--- src/rtl/alu_seq_pkg.sv ---
// Shared types and constants for the ALU operand sequencer
// and the logic units it feeds.
package alu_seq_pkg;

    localparam int DEF_WIDTH = 8;
    localparam int DEF_OPW   = 6;

    localparam logic [5:0] OP_NOR = 6'b100111;

    typedef enum logic [2:0] {
        WAIT_A  = 3'd0,
        WAIT_B  = 3'd1,
        WAIT_OP = 3'd2,
        CAPTURE = 3'd3,
        SHOW    = 3'd4
    } seq_state_e;

endpackage

--- src/rtl/btn_conditioner.sv ---
// Raw push-button to single-cycle pulse:
// 2-flop synchroniser, debounce counter, rising-edge detect.
module btn_conditioner #(
    parameter int DB_CYCLES = 4
) (
    input  logic CLK,
    input  logic RST,
    input  logic BTN_IN,
    output logic PULSE
);

    localparam int CW = (DB_CYCLES < 1) ? 1 : $clog2(DB_CYCLES + 1);

    logic [1:0]    sync;
    logic          level;
    logic          level_q;
    logic [CW-1:0] cnt;

    always_ff @(posedge CLK) begin
        if (RST) begin
            sync    <= '0;
            level   <= 1'b0;
            level_q <= 1'b0;
            cnt     <= '0;
        end else begin
            sync    <= {sync[0], BTN_IN};
            level_q <= level;
            // Level flips only after a long enough run of disagreement
            if (sync[1] != level) begin
                if (cnt == CW'(DB_CYCLES)) begin
                    level <= sync[1];
                    cnt   <= '0;
                end else begin
                    cnt <= cnt + CW'(1);
                end
            end else begin
                cnt <= '0;
            end
        end
    end

    assign PULSE = level & ~level_q & ~RST;

endmodule

--- src/rtl/alu_operand_sequencer.sv ---
// Steps a shared switch bank through A, B and OP, then captures
// the downstream unit's result for display.
module alu_operand_sequencer
    import alu_seq_pkg::*;
#(
    parameter int WIDTH     = DEF_WIDTH,
    parameter int OPW       = DEF_OPW,
    parameter int DB_CYCLES = 4
) (
    input  logic             CLK,
    input  logic             RST,
    input  logic [WIDTH-1:0] SW,
    input  logic             BTN_LOAD,
    input  logic             BTN_CLEAR,
    output logic [WIDTH-1:0] A,
    output logic [WIDTH-1:0] B,
    output logic [OPW-1:0]   OP,
    input  logic [WIDTH-1:0] Z,
    output logic [WIDTH-1:0] RESULT,
    output logic             VALID,
    output logic [2:0]       STATE
);

    logic load_p;
    logic clr_p;

    btn_conditioner #(.DB_CYCLES(DB_CYCLES)) u_load (
        .CLK    (CLK),
        .RST    (RST),
        .BTN_IN (BTN_LOAD),
        .PULSE  (load_p)
    );

    btn_conditioner #(.DB_CYCLES(DB_CYCLES)) u_clear (
        .CLK    (CLK),
        .RST    (RST),
        .BTN_IN (BTN_CLEAR),
        .PULSE  (clr_p)
    );

    seq_state_e       state_q, state_d;
    logic [WIDTH-1:0] a_q, a_d;
    logic [WIDTH-1:0] b_q, b_d;
    logic [OPW-1:0]   op_q, op_d;
    logic [WIDTH-1:0] res_q, res_d;
    logic             vld_q, vld_d;

    always_ff @(posedge CLK) begin
        if (RST) begin
            state_q <= WAIT_A;
            a_q     <= '0;
            b_q     <= '0;
            op_q    <= '0;
            res_q   <= '0;
            vld_q   <= 1'b0;
        end else begin
            state_q <= state_d;
            a_q     <= a_d;
            b_q     <= b_d;
            op_q    <= op_d;
            res_q   <= res_d;
            vld_q   <= vld_d;
        end
    end

    always_comb begin
        state_d = state_q;
        a_d     = a_q;
        b_d     = b_q;
        op_d    = op_q;
        res_d   = res_q;
        vld_d   = vld_q;
        if (clr_p) begin
            state_d = WAIT_A;
            a_d     = '0;
            b_d     = '0;
            op_d    = '0;
            res_d   = '0;
            vld_d   = 1'b0;
        end else begin
            case (state_q)
                WAIT_A: if (load_p) begin
                    a_d     = SW;
                    state_d = WAIT_B;
                end
                WAIT_B: if (load_p) begin
                    b_d     = SW;
                    state_d = WAIT_OP;
                end
                WAIT_OP: if (load_p) begin
                    op_d    = SW[OPW-1:0];
                    state_d = CAPTURE;
                end
                // Z has had a full cycle to settle on the new OP
                CAPTURE: begin
                    res_d   = Z;
                    vld_d   = 1'b1;
                    state_d = SHOW;
                end
                SHOW: if (load_p) begin
                    a_d     = SW;
                    vld_d   = 1'b0;
                    state_d = WAIT_B;
                end
                default: state_d = WAIT_A;
            endcase
        end
    end

    assign A      = a_q;
    assign B      = b_q;
    assign OP     = op_q;
    assign RESULT = res_q;
    assign VALID  = vld_q;
    assign STATE  = state_q;

endmodule

--- config.mk ---
export PLATFORM = asap7
export DESIGN_NAME = alu_operand_sequencer
export DESIGN_NICKNAME = d
export VERILOG_FILES = /design/src/rtl/alu_seq_pkg.sv /design/src/rtl/btn_conditioner.sv /design/src/rtl/alu_operand_sequencer.sv
export SDC_FILE = /design/constraint.sdc
export NUM_CORES = 1
export LEC_CHECK = 0
export ABC_CLOCK_PERIOD_IN_PS = 183
export BUFFER_PORTS_ARGS = -buffer_cell BUFx4_ASAP7_75t_R
export CORE_MARGIN = 1
export CORE_UTILIZATION = 40
export CORNER = BC
export DETAILED_ROUTE_END_ITERATION = 7
export PLACE_DENSITY = 0.62
export SYNTH_ARGS = -nofsm -noshare
export SYNTH_HDL_FRONTEND = slang
export SYNTH_SLANG_ARGS = --single-unit
--- constraint.sdc ---
# times in ps, capacitances in fF
create_clock -name CLK -period 183 [get_ports CLK]
set_input_delay 18.3 -clock CLK [delete_from_list [all_inputs] [get_ports CLK]]
set_output_delay 18.3 -clock CLK [all_outputs]
set_load 0.5 [all_outputs]
After elaboration in Yosys (flattened, before gate mapping)
Cells that the tools add are included.
Widths: inputs -> output; s select.

storage, ports and cells
  flip-flop bits (word level) = 48
  output and inout bits = 34

cells by class
  $add $sub $neg = 2
  equality and inequality tests = 12
  multiplexer cells = 6
  bitwise gates (word level) = 9
  reductions and logical operators = 13

operators by type and width
  operator             count
  $pmux 3 s4           1
  $reduce_and 2->1     6
  $eq 3x3->1 const B   3
  $mux 3               3
  $add 3x1->3 const B  2
  $eq 3x2->1 const B   2
  $ne 2x2->1 const B   3
  $reduce_or 3->1      2
  $not 1->1            5
  $and 1x1->1          4
  $reduce_or 2->1      2
  $eq 3x1->1 const B   1
  $logic_not 3->1      1
  $reduce_and 3->1     1
  $ne 1x1->1           2
  $ne 2x1->1 const B   1
  $pmux 1 s2           1
  $reduce_bool 2->1    1
  $mux 1               1

Logic depth before layout (Yosys ltp)
Gate-level depths: netlist of the first run.

  depth after elaboration = 5
  gate-level depth with buffers = 6

Hierarchy
A second synthesis of the first run with hierarchy kept.

second synthesis, totals
  cells, all modules = 215
  area, all modules = 29.554 µm²

by module, submodules not included
  module                 times used  cells each  area each (µm²)  seq. area each (µm²)
  alu_operand_sequencer  1           159         21.272           9.914
  btn_conditioner        2           28          4.141            2.041

Worst setup path after synthesis of the first run
OpenSTA, ideal clock, no wires.

  path kind = register -> register
  start = register state_q[0] (netlist: STATE[0])
  end = register op_q[1] (netlist: OP[1])
  setup time = 15.2 ps
  arrival time = 154.6 ps
  data required time = 167.8 ps
  setup slack = 13.2 ps
  cell stages (with the launch flop) = 6
  buffers on the path = 1
  period minus slack after synthesis = 169.8 ps
  path through = DFFHQNx1 INVx1 OR5x1 BUFx3 NAND2x1 OA211x2

on the way
  cells in the longest elaborated chain, start to end = 2

RTL lines
  item                        RTL line                     text
  start, declared             alu_operand_sequencer.sv:41  seq_state_e state_q, state_d;
  start signal, assigned      alu_operand_sequencer.sv:57  state_q <= state_d;
  $eq 3x2->1                  alu_operand_sequencer.sv:81  case (state_q)
  $reduce_and 2->1 (no line)  --
  end signal, assigned        alu_operand_sequencer.sv:60  op_q <= op_d;
  end, declared               alu_operand_sequencer.sv:44  logic [OPW-1:0] op_q, op_d;

Every way passes these cells.
A chain may end at the register's enable or synchronous reset.

Worst setup path after layout of the first run
  start = register u_load.level
  end = register b_q[6] (netlist: B[6])

on the way
  cells in the longest elaborated chain, start to end = 3

RTL lines
  item                        RTL line                     text
  start, declared             btn_conditioner.sv:15        logic level;
  start signal, assigned      btn_conditioner.sv:31        level <= sync[1];
  $and 1x1->1 (2 in a row)    btn_conditioner.sv:42        assign PULSE = level & ~level_q & ~RST;
  $reduce_and 2->1 (no line)  --
  end signal, assigned        alu_operand_sequencer.sv:52  b_q <= '0;
  end signal, assigned        alu_operand_sequencer.sv:59  b_q <= b_d;
  end, declared               alu_operand_sequencer.sv:43  logic [WIDTH-1:0] b_q, b_d;

Every way passes these cells.

==> impl_metrics.ini, run 1 <==
[cts]
cts-resized-gates = 0
numCtsBuffers = 5
cts_sinks = 48
clkLatencyLatePin_ps = 40
h-tree-depth = 2
cts_setup_buffers = 0
clk_pin_slew_ps = 29
holdBufCountCts = 2
cts_root_buf = BUFx2
tritoncts = built
clk_path_buf_depth = 2

[die]
die-area_um2 = 107
start_util_pct = 41.5
die_h_um = 10.3
rows = 30
die_x_um = 10.3
design.core.area_um2 = 66.9
pin_count = 54

[sta]
tns_ps = 0
hold_violations = 0
slew_violations = 0
finalSetupViolCount = 0
worst_slew_pin_slew_ps = 79.7
fin_crit_ps = 171
min_period_over_period_pct = 93.3
rsz0062_at_grt = no
slew_headroom_pct = 75.1
finalClockSkew_ps = 3.41
clock.fmax_ghz = 5.86

[detailed_routing]
wire_per_inst_um = 1.44
wl_m4_um = 33
drt-initial-drc-count = 18
vias = 1890
ant_nets = 0
drc = 0
first_pass_iters = 3
wl_um = 479
route.m3.wl_um = 211
viasPerCell = 5.69
drt-m2-wl_um = 209

[place]
dp_hpwl_um = 364
placed_cell_area_um2 = 35.1
port_buffers = 53
gp_congestion = 0.507

[synth]
yosysSeqAreaShare_pct = 50.4
synthesis.area_um2 = 27.8
synth_warnings = 1
ys_ff_latch = 48
synth_cell_type_count = 20
synthCells = 207
avgSynthCellArea_um2 = 0.134
synth.net_count = 227

[pwr]
leakagePower_uw = 0.0253
p_per_area_nw_per_um2 = 17100
vdd_ir_drop_max_uv = 3710

[global_route]
grt_start_max_net_pins = 35
overflow = 0
track_usage_pct = 5.75
grt_pass1_vias = 1861
grt_pass1_wl_um = 804

[finish]
n_antenna_cell = 0
finalNetCount = 291
seq_area_um2 = 14.0
multi_input_area_um2 = 11.2
syn_to_final_growth_pct = 28.9
final_cell_mix = 53 x BUFx4, 48 x DFFHQNx1, 45 x INVx1
n_fill_cell = 376
final_area_um2 = 35.8
layout_commonest_cell = BUFx4
drive_gt1_share_pct = 53.3

[worst_setup_path]
start_kind = register
rrSetupSlack_ps = 12
cp_max_fo = 9
cp-end-kind = register
cp.required_ps = 215
worst_ep_arrival_time_ps = 203
critPathKind = register to register

[run_status]
status = completed

[run]
drv_cap = 0

[hold_path]
hold_path.class = input pin to register
-- layout make-up --
class / count / area share, %
Clock buffer: 8 / 1.75
Inverter: 46 / 5.66
Multi-Input combinational cell: 107 / 31.2
Sequential cell: 48 / 39.1
Tap cell: 60 / 4.88
Timing Repair Buffer: 63 / 17.5
-- per-stage QoR --
step	hold WS [ps]	util, %	std cells	worst slack, ps	total power [µW]
2_1_floorplan	20.5	-	207	13.2	427
3_3_place_gp	33.2	52.4	322	14.3	445
3_5_place_dp	33.7	52.4	322	11.0	445
4_1_cts	0.847	53.5	332	11.0	617
5_1_grt	0.252	53.5	332	5.47	628
6_report	2.46	53.5	332	12.3	612
-- worst max-delay path, stage by stage (launching register included) --
cell and delay, ps:
DFFHQNx1 42, OR2x2 22, OR5x1 52, INVx2 23, OA211x2 24
-- power by group --
group,total (µW),internal (µW),switching [µW],leakage [µW]
registers,397,395,2.06,0.00790
clock network,182,64.1,118,0.000391
logic,32.5,20.0,12.5,0.0170
-- Yosys cell counts --
library cell,count,area [µm²]
OA211x2,34,3.97
INVx2,1,0.0583
OR3x1,4,0.350
OR2x2,25,2.19
AOI211x1,2,0.350
DFFHQNx1,48,14.0
BUFx2,3,0.219
BUFx3,1,0.0875
OR5x1,2,0.233
OA21x2,4,0.408
AND4x1,2,0.204
NAND2x1,8,0.700
BUFx6f,2,0.292
NOR2x1,6,0.525
OAI21x1,2,0.233
AND3x1,5,0.437
AO21x1,3,0.262
AND2x2,4,0.350
INVx1,45,1.97
XOR2x2,6,0.962
-- metal layers --
layer | track usage, % | share of wire [%] | vias up
M1 | - | - | 796
M5 | 2.84 | 5.4 | 0
M2 | 12.4 | 44 | 971
M4 | 2.32 | 6.9 | 35
M3 | 10.6 | 44 | 88
M6 | 0 | 0 | 0
M7 | 0 | 0 | -
-- registers in the layout, indices dropped and copies added (netlist names) --
name and flops:
A 8, B 8, RESULT 8, OP 6, STATE 3, u_clear.cnt 3
u_load.cnt 3, u_clear.sync 2, u_load.sync 2, VALID 1, u_clear.level 1, u_clear.level_q 1
u_load.level 1, u_load.level_q 1
-- path summary, 6_finish.rpt --
check	to	from	depth (start not counted)
worst max-delay path	B[6]	u_load.level	4
worst min-delay path	u_clear.sync[1]	RST	3
worst max register to register	B[6]	u_load.level	4
worst min register to register	u_clear.sync[1]	u_clear.sync[0]	1
-- kinds of logic after synthesis --
kind of cell / after synthesis / synth area share, %
flops: 48 / 50.4
compound gates: 45 / 18.8
simple gates: 56 / 17.9
buf+inv: 52 / 9.44
xor+xnor: 6 / 3.46
(Power assumes the default switching activity.)
==> run 2: changes to the inputs <==
--- a/config.mk
+++ b/config.mk
@@ -5,13 +5,14 @@
 export SDC_FILE = /design/constraint.sdc
 export NUM_CORES = 1
 export LEC_CHECK = 0
-export ABC_CLOCK_PERIOD_IN_PS = 183
+export ABC_CLOCK_PERIOD_IN_PS = 141
 export BUFFER_PORTS_ARGS = -buffer_cell BUFx4_ASAP7_75t_R
+export CORE_ASPECT_RATIO = 0.75
 export CORE_MARGIN = 1
 export CORE_UTILIZATION = 40
 export CORNER = BC
 export DETAILED_ROUTE_END_ITERATION = 7
-export PLACE_DENSITY = 0.62
+export PLACE_DENSITY = 0.64
 export SYNTH_ARGS = -nofsm -noshare
 export SYNTH_HDL_FRONTEND = slang
 export SYNTH_SLANG_ARGS = --single-unit
==> constraint.sdc (replaced) <==
# times in ps, capacitances in fF
create_clock -name CLK -period 141 [get_ports CLK]
set_input_delay 14.1 -clock CLK [delete_from_list [all_inputs] [get_ports CLK]]
set_output_delay 14.1 -clock CLK [all_outputs]
set_load 0.5 [all_outputs]
==> run 2 against run 1 <==
  * The flow now finishes with violations (negative setup slack)
  * Flip-flop and latch count unchanged
  * Sequential share of layout area decreased by 2.1 points
  * Critical path depth increased by 1
  * Die area increased by 0.32%
  * Design area increased by 5.9%
  * Clock power increased by 21%
  * Clock-buffer cell count decreased by 3
  * First-iteration DRC count increased by 33%
==> impl_metrics.ini, run 2 (synthesis gave the netlist of run 1 again) <==
[die]
rows = 26
die_h_um = 9.22
start_util_pct = 41.4
pin_count = 54
die-area_um2 = 107
die_x_um = 11.6
design.core.area_um2 = 67.1

[detailed_routing]
wl_m4_um = 41
drt-initial-drc-count = 24
route.m3.wl_um = 209
viasPerCell = 5.77
drc = 0
ant_nets = 0
wire_per_inst_um = 1.47
first_pass_iters = 2
drt-m2-wl_um = 228
maxUsedRoutingLayer = M5
vias = 1989
wl_um = 507

[global_route]
overflow = 0
grt_pass1_vias = 1863
grt_start_max_net_pins = 21
track_usage_pct = 6.02
grt_pass1_wl_um = 832

[finish]
seq_area_um2 = 14.0
final_cell_mix = 50 x BUFx4, 47 x DFFHQNx1, 42 x INVx1
drive_gt1_share_pct = 58.7
final_area_um2 = 37.9
finalNetCount = 313
n_fill_cell = 369
syn_to_final_growth_pct = 36.5
multi_input_area_um2 = 11.3
post-route-util_pct = 56.5
layout_commonest_cell = BUFx4
n_antenna_cell = 0

[worst_setup_path]
worst_ep_arrival_time_ps = 193
cp_max_fo = 9
cp.required_ps = 181
critPathKind = register to register
cp-end-kind = register
r2r_cells = 5
start_kind = register

[cts]
clk_path_buf_depth = 2
h-tree-depth = 2
clk_pin_slew_ps = 33
cts_sinks = 48
clkLatencyLatePin_ps = 41
numCtsBuffers = 5
cts_root_buf = BUFx2
tritoncts = built

[pwr]
p_per_area_nw_per_um2 = 20800
p_int_uw = 603
clkPwrFrac_pct = 28.0
vdd_ir_drop_max_uv = 6350
p_seq_share_pct = 65.5
post-layout-total-power_uw = 787
p_sw_share_pct = 23.4
p_sw_uw = 185
leakagePower_uw = 0.0282
power_frac_comb_pct = 6.5

[sta]
rsz0062_at_grt = yes
finalClockSkew_ps = 3.67
slew_violations = 0
timing.hold.ws_ps = 7.81
clock.fmax_ghz = 6.53
fin_crit_ps = 153
finalSetupViolCount = 34
min_period_over_period_pct = 109
slew_headroom_pct = 88.5
hold_violations = 0
worst_slew_pin_slew_ps = 36.7
fin_ws_ps = -12.1

[hold_path]
hold_path.class = input pin to register
holdPathStages = 3

[place]
preCtsSetupSlack_ps = -15.1
port_buffers = 53
gp_congestion = 0.519
dp_hpwl_um = 372
placed_cell_area_um2 = 36.0

[run_status]
status = finished with violations
violations = negative setup slack

[run]
drv_cap = 0
run 2: cell types whose count changed in the layout (fill, tap and decap cells not counted), sizes merged:
cell  change
BUF      +17
INV       +3
OR3       +1
run 2: metal layers:
layer,track usage (%),up-vias
M7,0,-
M6,0,0
M5,2.59,0
M4,2.88,33
M3,10.3,89
M2,14.0,1026
M1,-,841
run 2: power groups by stage:
stage	Combinational [µW]	Sequential, µW	Clock (µW)
2_1_floorplan	18.5	536	0
3_3_place_gp	44.6	536	0
3_5_place_dp	44.4	536	0
4_1_cts	51.4	516	225
5_1_grt	53.3	516	236
6_report	51.2	516	221
run 2: final timing paths:
| path | startpoint | end | slack, ps |
|---|---|---|---|
| max reg2reg | u_load.level | B[7] | -12 |
| min reg2reg | u_load.sync[0] | u_load.sync[1] | 34 |
| min | SW[0] | OP[0] | 8 |
| max | u_load.level | B[7] | -12 |
run 2: area by class of cell:
class	count	share of cell area, %
multi-input combinational	108	29.9
sequential	48	36.9
timing repair inverter	1	0.154
timing repair buffer	83	22.0
clock inverter	2	0.384
inverter	46	5.61
tap	52	4.00
clock buffer	5	0.961
run 2: what timing repair did:
item	in CTS	in global routing
gates cloned	2	0
setup endpoints to repair	36	36
resized for setup	10	1
hold buffers	11	0
setup buffers	1	1
endpoints found under the hold margin	13	0
pin swaps	3	5
run 2: critical path: stages, from the launching register on:
cell      delay, ps
DFFHQNx1         42
OR2x2            22
OR5x1            29
BUFx6f           18
OR2x2            17
OA211x2          24
run 2: per-stage QoR:
step | instances | setup TNS (ps)
after floorplan | 207 | -309
after global placement | 323 | -333
after detailed placement | 323 | -348
after CTS | 344 | -225
after global routing | 345 | -417
final | 345 | -290
